### src/rtl/alu_issue_stage_if.sv
// Handshake and payload bundle between the register-read stage, the
// ALU issue stage and the execute stage.
interface alu_issue_stage_if #(
    parameter int unsigned XLEN = 32
);
    // Upstream side: instruction, operands and PC in; ready back out.
    logic            valid_in;
    logic            ready_out;
    logic [31:0]     instr_in;
    logic [XLEN-1:0] pc_in;
    logic [XLEN-1:0] rs1_data_in;
    logic [XLEN-1:0] rs2_data_in;
    logic            flush_in;

    // Downstream side: issued ALU operation towards the execute stage.
    logic            valid_out;
    logic            ready_in;
    logic [XLEN-1:0] op_1_out;
    logic [XLEN-1:0] op_2_out;
    logic [3:0]      opcode_out;
    logic [4:0]      rd_out;
    logic            wb_en_out;
    logic            illegal_out;

    // Environment view: drives instructions and ready, observes the issue.
    modport master (
        output valid_in, instr_in, pc_in, rs1_data_in, rs2_data_in,
               flush_in, ready_in,
        input  ready_out, valid_out, op_1_out, op_2_out, opcode_out,
               rd_out, wb_en_out, illegal_out
    );

    // Stage view.
    modport slave (
        input  valid_in, instr_in, pc_in, rs1_data_in, rs2_data_in,
               flush_in, ready_in,
        output ready_out, valid_out, op_1_out, op_2_out, opcode_out,
               rd_out, wb_en_out, illegal_out
    );
endinterface

### src/rtl/alu_issue_stage.sv
// Decode/issue stage: decodes RV32I OP, OP-IMM, LUI and AUIPC into an ALU
// opcode plus two operands and holds them in a single output register
// with valid/ready handshakes and a synchronous flush.
module alu_issue_stage #(
    parameter int unsigned XLEN = 32
) (
    input  logic              clk_in,
    input  logic              rst_n_in,
    alu_issue_stage_if.slave  bus
);

    localparam int unsigned OPC_W  = 4;
    localparam int unsigned RD_W   = 5;

    localparam logic [6:0] MAJ_OP     = 7'b0110011;
    localparam logic [6:0] MAJ_OP_IMM = 7'b0010011;
    localparam logic [6:0] MAJ_LUI    = 7'b0110111;
    localparam logic [6:0] MAJ_AUIPC  = 7'b0010111;

    localparam logic [6:0] F7_BASE = 7'b0000000;
    localparam logic [6:0] F7_ALT  = 7'b0100000;

    localparam logic [2:0] F3_ADD = 3'b000;
    localparam logic [2:0] F3_SLL = 3'b001;
    localparam logic [2:0] F3_SR  = 3'b101;

    typedef struct packed {
        logic [XLEN-1:0]  op_1;
        logic [XLEN-1:0]  op_2;
        logic [OPC_W-1:0] opcode;
        logic [RD_W-1:0]  rd;
        logic             wb_en;
        logic             illegal;
    } issue_t;

    issue_t dec_c;
    issue_t payload_d, payload_q;
    logic   valid_d, valid_q;
    logic   ready_c;
    logic   load_c;
    logic   drain_c;

    logic [6:0]      major;
    logic [2:0]      funct3;
    logic [6:0]      funct7;
    logic [RD_W-1:0] rd;
    logic [XLEN-1:0] imm_i;
    logic [XLEN-1:0] imm_u;

    assign major  = bus.instr_in[6:0];
    assign funct3 = bus.instr_in[14:12];
    assign funct7 = bus.instr_in[31:25];
    assign rd     = bus.instr_in[11:7];
    assign imm_i  = XLEN'($signed(bus.instr_in[31:20]));
    assign imm_u  = XLEN'({bus.instr_in[31:12], 12'b0});

    // Combinational decode of the instruction currently presented upstream.
    always_comb begin
        logic            legal;
        logic            alt;
        logic            is_shift;
        logic [XLEN-1:0] op_1;
        logic [XLEN-1:0] op_2;
        logic [2:0]      f3;

        legal    = 1'b0;
        alt      = 1'b0;
        is_shift = (funct3 == F3_SLL) || (funct3 == F3_SR);
        op_1     = '0;
        op_2     = '0;
        f3       = F3_ADD;
        dec_c    = '0;

        case (major)
            MAJ_OP: begin
                op_1  = bus.rs1_data_in;
                op_2  = is_shift ? XLEN'(bus.rs2_data_in[4:0]) : bus.rs2_data_in;
                alt   = bus.instr_in[30];
                f3    = funct3;
                legal = (funct7 == F7_BASE) ||
                        ((funct7 == F7_ALT) && ((funct3 == F3_ADD) || (funct3 == F3_SR)));
            end
            MAJ_OP_IMM: begin
                op_1 = bus.rs1_data_in;
                f3   = funct3;
                if (funct3 == F3_SLL) begin
                    op_2  = XLEN'(bus.instr_in[24:20]);
                    alt   = bus.instr_in[30];
                    legal = (funct7 == F7_BASE);
                end else if (funct3 == F3_SR) begin
                    op_2  = XLEN'(bus.instr_in[24:20]);
                    alt   = bus.instr_in[30];
                    legal = (funct7 == F7_BASE) || (funct7 == F7_ALT);
                end else begin
                    // Non-shift immediates never use imm[10] as alt: ADDI stays ADD.
                    op_2  = imm_i;
                    legal = 1'b1;
                end
            end
            MAJ_LUI: begin
                op_2  = imm_u;
                legal = 1'b1;
            end
            MAJ_AUIPC: begin
                op_1  = bus.pc_in;
                op_2  = imm_u;
                legal = 1'b1;
            end
            default: begin
                legal = 1'b0;
            end
        endcase

        // Illegal instructions still issue, but with zeroed operation fields.
        if (legal) begin
            dec_c.op_1   = op_1;
            dec_c.op_2   = op_2;
            dec_c.opcode = {alt, f3};
        end
        dec_c.rd      = rd;
        dec_c.wb_en   = legal && (rd != '0);
        dec_c.illegal = !legal;
    end

    // Handshake qualifiers; flush never gates ready, only the load.
    always_comb begin
        ready_c = !valid_q || bus.ready_in;
        load_c  = bus.valid_in && ready_c && !bus.flush_in;
        drain_c = valid_q && bus.ready_in;
    end

    // Next state of the output register: load wins, otherwise flush/drain empty it.
    always_comb begin
        valid_d   = valid_q;
        payload_d = payload_q;
        if (load_c) begin
            valid_d   = 1'b1;
            payload_d = dec_c;
        end else if (bus.flush_in || drain_c) begin
            valid_d   = 1'b0;
        end
    end

    // Output pipeline register.
    always_ff @(posedge clk_in or negedge rst_n_in) begin
        if (!rst_n_in) begin
            valid_q   <= 1'b0;
            payload_q <= '0;
        end else begin
            valid_q   <= valid_d;
            payload_q <= payload_d;
        end
    end

    assign bus.ready_out   = ready_c;
    assign bus.valid_out   = valid_q;
    assign bus.op_1_out    = payload_q.op_1;
    assign bus.op_2_out    = payload_q.op_2;
    assign bus.opcode_out  = payload_q.opcode;
    assign bus.rd_out      = payload_q.rd;
    assign bus.wb_en_out   = payload_q.wb_en;
    assign bus.illegal_out = payload_q.illegal;

endmodule

### src/flat_wrapper.sv
// flat-port wrapper written by rule: the top's interface ports become plain ports
module alu_issue_stage_flat 
#(
    parameter int unsigned XLEN = 32
)
  (clk_in, rst_n_in, bus_valid_in, bus_instr_in, bus_pc_in, bus_rs1_data_in, bus_rs2_data_in, bus_flush_in, bus_ready_in, bus_ready_out, bus_valid_out, bus_op_1_out, bus_op_2_out, bus_opcode_out, bus_rd_out, bus_wb_en_out, bus_illegal_out);
  alu_issue_stage_if #(.XLEN(XLEN)) bus_i ();
  input  logic clk_in;
  input  logic rst_n_in;
  input wire logic [$bits(bus_i.valid_in)-1:0] bus_valid_in;
  input wire logic [$bits(bus_i.instr_in)-1:0] bus_instr_in;
  input wire logic [$bits(bus_i.pc_in)-1:0] bus_pc_in;
  input wire logic [$bits(bus_i.rs1_data_in)-1:0] bus_rs1_data_in;
  input wire logic [$bits(bus_i.rs2_data_in)-1:0] bus_rs2_data_in;
  input wire logic [$bits(bus_i.flush_in)-1:0] bus_flush_in;
  input wire logic [$bits(bus_i.ready_in)-1:0] bus_ready_in;
  output wire logic [$bits(bus_i.ready_out)-1:0] bus_ready_out;
  output wire logic [$bits(bus_i.valid_out)-1:0] bus_valid_out;
  output wire logic [$bits(bus_i.op_1_out)-1:0] bus_op_1_out;
  output wire logic [$bits(bus_i.op_2_out)-1:0] bus_op_2_out;
  output wire logic [$bits(bus_i.opcode_out)-1:0] bus_opcode_out;
  output wire logic [$bits(bus_i.rd_out)-1:0] bus_rd_out;
  output wire logic [$bits(bus_i.wb_en_out)-1:0] bus_wb_en_out;
  output wire logic [$bits(bus_i.illegal_out)-1:0] bus_illegal_out;
  assign bus_i.valid_in = bus_valid_in;
  assign bus_i.instr_in = bus_instr_in;
  assign bus_i.pc_in = bus_pc_in;
  assign bus_i.rs1_data_in = bus_rs1_data_in;
  assign bus_i.rs2_data_in = bus_rs2_data_in;
  assign bus_i.flush_in = bus_flush_in;
  assign bus_i.ready_in = bus_ready_in;
  assign bus_ready_out = bus_i.ready_out;
  assign bus_valid_out = bus_i.valid_out;
  assign bus_op_1_out = bus_i.op_1_out;
  assign bus_op_2_out = bus_i.op_2_out;
  assign bus_opcode_out = bus_i.opcode_out;
  assign bus_rd_out = bus_i.rd_out;
  assign bus_wb_en_out = bus_i.wb_en_out;
  assign bus_illegal_out = bus_i.illegal_out;
  alu_issue_stage #(.XLEN(XLEN)) u_core (.clk_in(clk_in), .rst_n_in(rst_n_in), .bus(bus_i));
endmodule
### config.mk
export PLATFORM = ihp-sg13g2
export DESIGN_NAME = alu_issue_stage_flat
export DESIGN_NICKNAME = d
export VERILOG_FILES = /design/src/rtl/alu_issue_stage_if.sv /design/src/rtl/alu_issue_stage.sv /design/src/flat_wrapper.sv
export SDC_FILE = /design/constraint.sdc
export NUM_CORES = 1
export LEC_CHECK = 0
export ABC_AREA = 1
export BUFFER_PORTS_ARGS = -buffer_cell sg13g2_buf_1
export CAP_MARGIN = 20
export CORE_UTILIZATION = 48
export DETAILED_ROUTE_END_ITERATION = 6
export GPL_TIMING_DRIVEN = 0
export PLACE_DENSITY_LB_ADDON = 0.12
export SYNTH_ARGS = -nofsm -noshare
export SYNTH_HDL_FRONTEND = slang
export SYNTH_SLANG_ARGS = --single-unit
### constraint.sdc
create_clock -name clk_in -period 1.2 [get_ports clk_in]
set_input_delay 0.18 -clock clk_in [delete_from_list [all_inputs] [get_ports clk_in]]
set_output_delay 0.18 -clock clk_in [all_outputs]
set_load 0.02 [all_outputs]
==> flow_summary_export.csv, run 1 <==
group,metric,value,unit
logic_synthesis,synthCells,449,
grt,overflow,0,
logic_synthesis,synthesis.nets,582,
die,die_y,156,um
logic_synthesis,yosysUniqueCellTypes,24,
logic_synthesis,yosysTopAreaCellShare,53.3,%
power,powerDensity,570,nW/um^2
timing,rsz0062_at_grt,"yes",
critical_path,r2r-end,"u_core.bus.op_1_out[24]",
die,tapCellCount,0,
critical_path,r2r_slack,0.04,ns
critical_path,r2r_cells,9,
critical_path,path_cells,"nand2b_1, nand3b_1, buf_2, nor3_2, nand2_2, buf_8, buf_8, buf_16, o21ai_1",
timing,max-slew-margin-rel,89.2,%
grt,grt_pass1_vias,4349,
die,die_w,156,um
power,ir_worst_vdd,19.5,mV
hold_path,min_from,"bus_instr_in[9]",
die,ios,210,
critical_path,worstPathRequired,1.39,ns
routing,avgRoutedWirePerCell,27.6,um
die,dieArea,24200,um^2
logic_synthesis,seq_area_frac_synth,53.3,%
timing,worst_pin_slew,0.271,ns
routing,final_antenna_net_count,0,
critical_path,worst_ep_arrival_time,1.35,ns
timing,setup-violations-final,0,
grt,antenna_found_initial,0,
timing,fin_crit_sh,96.4,%
layout,layout_common_cells,"251 x buf_1, 116 x nand2_1, 76 x dfrbpq_1",
routing,drc,0,
cts,clk_pin_slew,0.03,ns
cts,clock_latency,0.33,ns
cts,cts_tree,"built",
flow_run,drv_cap,0,
run_status,status,"finished, violations left",
layout,area_delta_synth_final,39.1,%
logic_synthesis,avgSynthCellArea,15.5,um^2
timing,hold_viol_final,0,
cts,clockBufferDepth,2,
layout,final_common_cell,"buf_1",
layout,layout-drive-gt1-share,11.0,%
layout,antenna_cells,0,
critical_path,worst_path_max_delay_cell,"dfrbpq_1",
layout,final_core_util,69.1,%
logic_synthesis,synth_area_leaders,"dfrbpq_1 53%, nand2_1 12%, nand3_1 9.1%",
grt,grt_max_degree,17,
layout,num-nets-final,866,
critical_path,critical_path_class,"reg2reg",
power,power_leakage,330,nW
cts,cts_max_level,4,
logic_synthesis,synth_top_area_cell,"dfrbpq_1",
run_status,violations,"max-fanout violations",
routing,viasPerCell,5.83,
die,start_util,49.7,%
logic_synthesis,synthesis.area,6980,um^2
critical_path,startpoint_type,"flop",
routing,drtIter0Drc,281,
routing,firstDrtPassIters,4,
hold_path,hold_path.class,"in2reg",
routing,drt_wl_total,20.3,mm
critical_path,crit_fanout,8,
cts,cts_buffers,17,
logic_synthesis,ys_ff_latch,76,
critical_path,max_stage_delay,0.17,ns
die,rows,31,
timing,fin_setup_tns,0,ns
placed_design,hpwlAfterDp,16.6,mm
grt,grt_pass1_wl,29.9,mm
routing,vias,4282,
timing,fin_crit,1.16,ns
die,core_region_area,14100,um^2
power,finalPower,0.00553,W
cts,cts_root_buf,"buf_4",
hold_path,min_path_cells,3,
cts,clock_sinks,76,
timing,drv_fanout,1,
placed_design,gp_congestion,0.577,
critical_path,cp-end-kind,"flop",
placed_design,dp_cells,702,
placed_design,numPortBuffers,209,
timing,max_freq,0.864,GHz
timing,clock_skew,0.00355,ns
critical_path,critPathMostFrequentCell,"buf_8",
timing,drv_slew,0,
grt,grtUsageTotal,11.1,%
hold_path,min_to,"u_core.bus.rd_out[2]",
critical_path,reg2reg_from,"u_core.bus.valid_out",
layout,stdcell_count,735,
logic_synthesis,yosysWarnings,1,
## power by group
| part | total (W) | switching, W | internal [W] |
|---|---|---|---|
| clock | 0.00170 | 0.000684 | 0.00101 |
| combinational | 0.000368 | 0.000218 | 0.000149 |
| sequential | 0.00347 | 0.0000104 | 0.00345 |
## worst max-delay path by stage
| stage | start | to | slack (ns) | cells past startpoint |
|---|---|---|---|---|
| floorplan | u_core.bus.valid_out | u_core.bus.op_1_out[0] | 0.13 | 7 |
| global placement | rst_n_in | u_core.bus.op_1_out[4] | -1.04 | 1 |
| detailed placement | bus_instr_in[3] | u_core.bus.op_2_out[25] | -0.37 | 12 |
| CTS | u_core.bus.valid_out | u_core.bus.op_1_out[24] | -0.02 | 8 |
| global route | u_core.bus.valid_out | u_core.bus.op_1_out[24] | -0.04 | 9 |
| finish | u_core.bus.valid_out | u_core.bus.op_1_out[24] | 0.04 | 9 |
## cells in the mapped netlist
master,n
buf_8,2
inv_1,21
buf_4,5
nand3_1,70
nor2b_1,1
nand2b_1,1
nor2_1,7
nand2b_2,1
mux2_1,3
nor2_2,2
dfrbpq_1,76
nor3_2,2
a21oi_1,2
nand2_2,6
nand4_1,5
inv_4,2
nor4_1,1
buf_2,13
inv_2,3
o21ai_1,55
buf_1,14
a22oi_1,39
nand3b_1,1
nand2_1,117
## cell type report
cell class	instances	area, um^2
multi-input combinational	313	2770
clock inverter	4	21.8
fill	716	4350
buffer	34	448
timing repair buffer	265	2200
clock buffer	17	392
inverter	26	158
sequential	76	3720
## cells by family (layout without fill, tap and decap cells)
group                  Yosys count  after routing  synth area share (%)
buffers and inverters           60            346                  7.12
AOI/OAI and AO/OA               96             96                  13.5
and+or+nand+nor                214            214                  25.3
DFF                             76             76                  53.3
muxes                            3              3                 0.780
## repair_timing
action | 4_1_cts | 5_1_grt
setup buffers | 4 | 5
endpoints found under the hold margin | 1 | 0
hold buffers | 1 | 0
gates resized for setup | 21 | 36
pin swaps | 4 | 14
endpoints found under the setup margin | 49 | 66
## sequential cells by signal (all words and copies together) (netlist names)
name and flops:
u_core.bus.wb_en_out 1, u_core.bus.valid_out 1, u_core.bus.rd_out 5, u_core.bus.op_1_out 32, u_core.bus.opcode_out 4, u_core.bus.op_2_out 32
u_core.bus.illegal_out 1
## stage by stage
stage | area (um^2) | hold WS (ns) | worst slack [ns]
floorplan | 6980 | 0.263 | 0.129
global placement | 8500 | 0.276 | -1.04
detailed placement | 8820 | 0.280 | -0.367
CTS | 9350 | 0.0249 | -0.0153
global route | 9710 | 0.0116 | -0.0350
finish | 9710 | 0.0393 | 0.0430
## metal layers
layer / wire length (um) / global-route usage (%) / share of wire (%)
Metal2: 10200 / 27.8 / 50
Metal4: 920 / 0.435 / 4.5
Metal5: 0 / 0 / 0
Metal3: 9130 / 17.4 / 45
## worst max-delay path, delay by kind of cell (launching register included)
kind,cells,cell delay (ns)
AO/OA/AOI/OAI,1,0.10
buffers and inverters,4,0.36
flip-flops,1,0.17
AND/OR/NAND/NOR,4,0.38
No activity file was read; power rests on OpenSTA's default activity.
==> run 2, diff against run 1 <==
--- a/config.mk
+++ b/config.mk
@@ -8,7 +8,9 @@
 export ABC_AREA = 1
 export BUFFER_PORTS_ARGS = -buffer_cell sg13g2_buf_1
 export CAP_MARGIN = 20
-export CORE_UTILIZATION = 48
+export CELL_PAD_IN_SITES_DETAIL_PLACEMENT = 1
+export CELL_PAD_IN_SITES_GLOBAL_PLACEMENT = 2
+export CORE_UTILIZATION = 28
 export DETAILED_ROUTE_END_ITERATION = 6
 export GPL_TIMING_DRIVEN = 0
 export PLACE_DENSITY_LB_ADDON = 0.12
==> run 2 against run 1 <==
- the flow still finishes with violations (max-fanout violations)
- final area grew 2.4%
- first-iteration DRC count decreased by 53%
- fmax down 1.3%
- total power up 22%
- utilization shrank 28 points
- hold slack improved by 0.0090 ns
- highest routed layer unchanged
- non-clock buffer count unchanged
- worst setup slack worse by 0.016 ns
- clock power up 70%
- sequential share of layout area is 0.89 points lower
==> flow_summary_export.csv, run 2 (synthesis results as in run 1) <==
group,metric,value,unit
critical_path,max_stage_delay,0.17,ns
grt,antenna_found_initial,0,
critical_path,path_buf_inv,3,
routing,final_antenna_net_count,0,
cts,clockBufferDepth,2,
routing,drt_wl_total,24.3,mm
timing,setup-violations-final,0,
layout,num-nets-final,866,
critical_path,worstPathRequired,1.37,ns
flow_run,drv_cap,0,
timing,fin_crit,1.17,ns
routing,drtIter0Drc,132,
critical_path,path_cells,"nand2b_1, nand3b_1, buf_2, nor3_2, buf_4, buf_2, nand3_1, o21ai_1",
die,core_region_area,24400,um^2
routing,vias,4221,
timing,clock_skew,0.0102,ns
grt,grt_max_degree,17,
placed_design,numPortBuffers,209,
grt,grtUsageTotal,8.92,%
routing,avgRoutedWirePerCell,33.1,um
layout,layout_common_cells,"243 x buf_1, 116 x nand2_1, 76 x dfrbpq_1",
critical_path,critical_path_class,"reg2reg",
routing,firstDrtPassIters,4,
critical_path,crit_fanout,8,
critical_path,cp-end-kind,"flop",
power,powerDensity,679,nW/um^2
critical_path,startpoint_type,"flop",
critical_path,critPathMostFrequentCell,"buf_2",
run_status,violations,"max-fanout violations",
placed_design,hpwlAfterDp,20.4,mm
cts,cts_buffers,17,
cts,clock_latency,0.31,ns
timing,max-slew-margin-rel,89.9,%
power,ir_worst_vdd,5.80,mV
layout,area_delta_synth_final,42.4,%
grt,grt_pass1_vias,4798,
cts,cts_max_level,4,
die,die_y,193,um
layout,final_common_cell,"buf_1",
timing,fin_crit_sh,97.7,%
run_status,status,"finished, violations left",
timing,drv_slew,0,
routing,viasPerCell,5.74,
layout,final_area,9940,um^2
critical_path,worst_path_max_delay_cell,"dfrbpq_1",
die,start_util,28.6,%
hold_path,hold_path.class,"in2reg",
critical_path,worst_ep_arrival_time,1.34,ns
grt,grt_pass1_wl,36.2,mm
cts,cts_root_buf,"buf_8",
cts,clk_pin_slew,0.03,ns
cts,hold_buffers,0,
routing,drc,0,
timing,drv_fanout,1,
critical_path,cp_top_family,"simple AND/OR/NAND/NOR gates",
cts,cts_tree,"built",
timing,max_freq,0.853,GHz
die,ios,210,
cts,clock_sinks,76,
die,tapCellCount,0,
layout,layout-drive-gt1-share,12.4,%
placed_design,placed_area,8830,um^2
die,die_w,193,um
layout,antenna_cells,0,
timing,hold_viol_final,0,
timing,worst_pin_slew,0.254,ns
die,rows,41,
placed_design,gp_congestion,0.567,
power,finalPower,0.00675,W
die,dieArea,37200,um^2
power,power_leakage,893,nW
grt,overflow,0,
[run 2: cell types whose count changed in the layout (fill, tap and decap cells not counted), sizes merged]
| cell | before | now |
|---|---|---|
| buf | 315 | 316 |
| dlygate4sd3 | 1 | 0 |
[run 2: metal layers]
metal	GRT usage [%]	vias to the layer above	routed length, um
Metal3	14.9	49	11700
Metal1	-	2173	-
Metal5	0	-	0
Metal4	0	0	262
Metal2	21.4	1999	12400
[run 2: layout make-up]
cell class,instances,area [um^2]
Clock inverter,4,21.8
Buffer,34,367
Timing Repair Buffer,265,2150
Sequential cell,76,3720
Fill cell,1785,14500
Inverter,26,158
Multi-Input combinational cell,313,2770
Clock buffer,17,749
[run 2: through the flow]
| step | cells | hold slack [ns] | worst slack, ns | utilization, % | setup TNS [ns] |
|---|---|---|---|---|---|
| global route | 735 | 0.0435 | -0.00977 | 40.7 | -0.00981 |
| CTS | 728 | 0.0376 | 0.000836 | 40.0 | 0 |
| finish | 735 | 0.0484 | 0.0272 | 40.7 | 0 |
| detailed placement | 704 | 0.281 | -0.451 | 36.2 | -23.30 |
| floorplan | 449 | 0.263 | 0.129 | - | 0 |
| global placement | 658 | 0.277 | -1.20 | 34.8 | -99.78 |
[run 2: where the power goes]
group | internal, W | switching [W]
combinational | 0.000152 | 0.000234
clock | 0.00200 | 0.000889
sequential | 0.00346 | 0.0000102
total | 0.00562 | 0.00113
[run 2: path summary, 6_finish.rpt]
kind                                    startpoint                      end  slack, ns  cells past startpoint
min in group asynchronous                 rst_n_in  u_core.bus.op_2_out[22]       0.34                      2
setup / recovery              u_core.bus.valid_out   u_core.bus.op_2_out[6]       0.03                      8
setup reg to reg              u_core.bus.valid_out   u_core.bus.op_2_out[6]       0.03                      8
hold reg to reg            u_core.bus.op_1_out[27]  u_core.bus.op_1_out[27]       0.29                      2
hold / removal                        bus_flush_in     u_core.bus.valid_out       0.05                      2
max in group asynchronous                 rst_n_in  u_core.bus.op_2_out[10]       0.33                      4
[run 2: what timing repair did]
item                       in CTS  in global routing
setup endpoints to repair      70                 69
resized for setup              38                 23
setup buffers                   3                  7
pin swaps                       3                  6
==> run 3, diff against run 2 <==
--- a/config.mk
+++ b/config.mk
@@ -6,6 +6,7 @@
 export NUM_CORES = 1
 export LEC_CHECK = 0
 export ABC_AREA = 1
+export ABC_CLOCK_PERIOD_IN_PS = 1200
 export BUFFER_PORTS_ARGS = -buffer_cell sg13g2_buf_1
 export CAP_MARGIN = 20
 export CELL_PAD_IN_SITES_DETAIL_PLACEMENT = 1
@@ -13,7 +14,7 @@
 export CORE_UTILIZATION = 28
 export DETAILED_ROUTE_END_ITERATION = 6
 export GPL_TIMING_DRIVEN = 0
-export PLACE_DENSITY_LB_ADDON = 0.12
+export PLACE_DENSITY = 0.86
 export SYNTH_ARGS = -nofsm -noshare
 export SYNTH_HDL_FRONTEND = slang
 export SYNTH_SLANG_ARGS = --single-unit
==> run 3 against run 2 <==
- the flow still finishes with violations (max-fanout violations)
- combinational power is 2% higher
- sequential power about the same
- non-clock buffer count grew 3
- critical path depth grew 1
- wire length down 1.4%
- utilization increased by 1.3 points
- first-iteration DRC count increased by 16%
- total power down 0.19%
- clock skew fell by 0.0069 ns
- register-to-register slack improved by 0.03 ns
- count of clock-buffer cells in the layout did not move
- highest routed layer unchanged
==> flow_summary_export.csv, run 3 (synthesis results as in run 1) <==
group,metric,value,unit
power,powerDensity,656,nW/um^2
timing,fin_crit_sh,95.6,%
cts,clock_latency,0.29,ns
cts,cts_tree,"built",
routing,drc,0,
routing,viasPerCell,5.82,
critical_path,critical_path_class,"reg2reg",
timing,hold_viol_final,0,
grt,grtUsageTotal,8.49,%
die,die_w,193,um
grt,grt_max_degree,17,
critical_path,startpoint_type,"flop",
run_status,violations,"max-fanout violations",
critical_path,r2r-end,"u_core.bus.op_1_out[12]",
timing,max_freq,0.872,GHz
hold_path,hold_path.class,"in2reg",
cts,clock_sinks,76,
layout,layout-drive-gt1-share,12.6,%
placed_design,pre_cts_ws,-0.397,ns
layout,n_fill_cell,1755,
timing,fin_crit,1.15,ns
power,p_seq_share,51.5,%
critical_path,r2r_slack,0.05,ns
grt,antenna_found_initial,0,
layout,final_common_cell,"buf_1",
critical_path,crit_cells,9,
timing,drv_slew,0,
critical_path,setup.worst_path.start,"u_core.bus.valid_out",
critical_path,cp_top_family,"simple AND/OR/NAND/NOR gates",
timing,worst_pin_slew,0.260,ns
layout,stdcell_count,738,
die,ios,210,
grt,overflow,0,
power,netSwitchingFraction,16.5,%
routing,wl_metal4,426,um
critical_path,path_cells,"nand2b_1, nand3b_1, buf_4, nor3_2, nand2_2, buf_8, buf_16, buf_16, o21ai_1",
critical_path,worst_ep_arrival_time,1.30,ns
timing,drv_fanout,1,
layout,area_delta_synth_final,47.0,%
critical_path,critPathMostFrequentCell,"buf_16",
routing,avgRoutedWirePerCell,32.5,um
critical_path,critPathCapture,"u_core.bus.op_1_out[12]",
layout,layout_common_cells,"244 x buf_1, 116 x nand2_1, 76 x dfrbpq_1",
placed_design,numPortBuffers,209,
die,tapCellCount,0,
flow_run,drv_cap,0,
routing,final_antenna_net_count,0,
die,rows,41,
critical_path,r2r_cells,9,
routing,firstDrtPassIters,4,
placed_design,gp_congestion,0.572,
routing,vias,4298,
layout,multi_input_area,2770,um^2
cts,clockBufferDepth,2,
grt,grt_pass1_vias,4691,
power,power_frac_comb,5.8,%
run_status,status,"finished, violations left",
power,p_int,0.00562,W
power,ir_worst_vdd,24.2,mV
die,start_util,28.6,%
cts,cts_max_level,4,
power,power_leakage,882,nW
die,core_region_area,24400,um^2
cts,cts_root_buf,"buf_8",
routing,drtIter0Drc,153,
timing,rsz0062_at_grt,"yes",
timing,setup-violations-final,0,
timing,holdWs,0.0441,ns
cts,clk_pin_slew,0.03,ns
critical_path,worst_path_max_delay_cell,"dfrbpq_1",
power,clockPowerShare,42.7,%
cts,cts_buffers,17,
timing,max-slew-margin-rel,89.6,%
critical_path,reg2reg_from,"u_core.bus.valid_out",
placed_design,dp_cells,702,
routing,drt_wl_total,24.0,mm
layout,num-nets-final,869,
die,die_y,193,um
routing,top_layer,"Metal4",
routing,wl_metal2,12.7,mm
critical_path,cp-end-kind,"flop",
grt,grt_pass1_wl,34.8,mm
routing,wl_metal3,10.8,mm
layout,regArea,3720,um^2
placed_design,hpwlAfterDp,19.9,mm
power,switchingPower,0.00111,W
timing,setup_ws,0.0527,ns
critical_path,max_stage_delay,0.17,ns
critical_path,crit_fanout,8,
critical_path,worstPathRequired,1.36,ns
timing,clock_skew,0.00332,ns
die,dieArea,37200,um^2
critical_path,path_buf_inv,4,
layout,antenna_cells,0,
run 3: through the flow:
stage	util [%]	total power, W	instance area (um^2)	TNS [ns]
finish	42.1	0.00674	10300	0
global route	42.1	0.00692	10300	-0.433
CTS	40.1	0.00676	9780	0
detailed placement	36.1	0.00386	8820	-20.59
global placement	34.8	0.00384	8500	-92.23
floorplan	-	0.00362	6980	0
run 3: cell type report:
class	instances	share of cell area, %
Timing Repair Buffer	270	23.1
Clock inverter	4	0.212
Multi-Input combinational cell	313	27.0
Sequential cell	76	36.3
Clock buffer	17	7.30
Buffer	32	4.61
Inverter	26	1.54
run 3: routing by layer:
metal / global-route usage (%) / up-vias
Metal1: - / 2184
Metal2: 20.4 / 2061
Metal3: 14.0 / 53
Metal4: 0.180 / 0
Metal5: 0 / -
run 3: what timing repair did:
action                     CTS  global route
setup endpoints to repair   67            68
setup buffers                6             9
pin swaps                    4            22
hold buffers                 0             0
resized for setup           37            47
run 3: power groups by stage:
stage,Combinational [W],Sequential (W),Clock (W)
final,0.000393,0.00347,0.00287
after global routing,0.000434,0.00347,0.00302
after CTS,0.000377,0.00347,0.00291
after detailed placement,0.000363,0.00350,0
after global placement,0.000328,0.00351,0
after floorplan,0.000103,0.00352,0
run 3: how the worst min path moves through the flow:
stage,endpoint,slack [ns],from,cells after the start
after floorplan,u_core.bus.valid_out,0.26,bus_flush_in,1
after global placement,u_core.bus.op_1_out[31],0.28,u_core.bus.op_1_out[31],2
after detailed placement,u_core.bus.op_1_out[23],0.28,u_core.bus.op_1_out[23],2
after CTS,u_core.bus.valid_out,0.04,bus_flush_in,2
after global routing,u_core.bus.valid_out,0.03,bus_flush_in,2
final,u_core.bus.valid_out,0.04,bus_flush_in,2
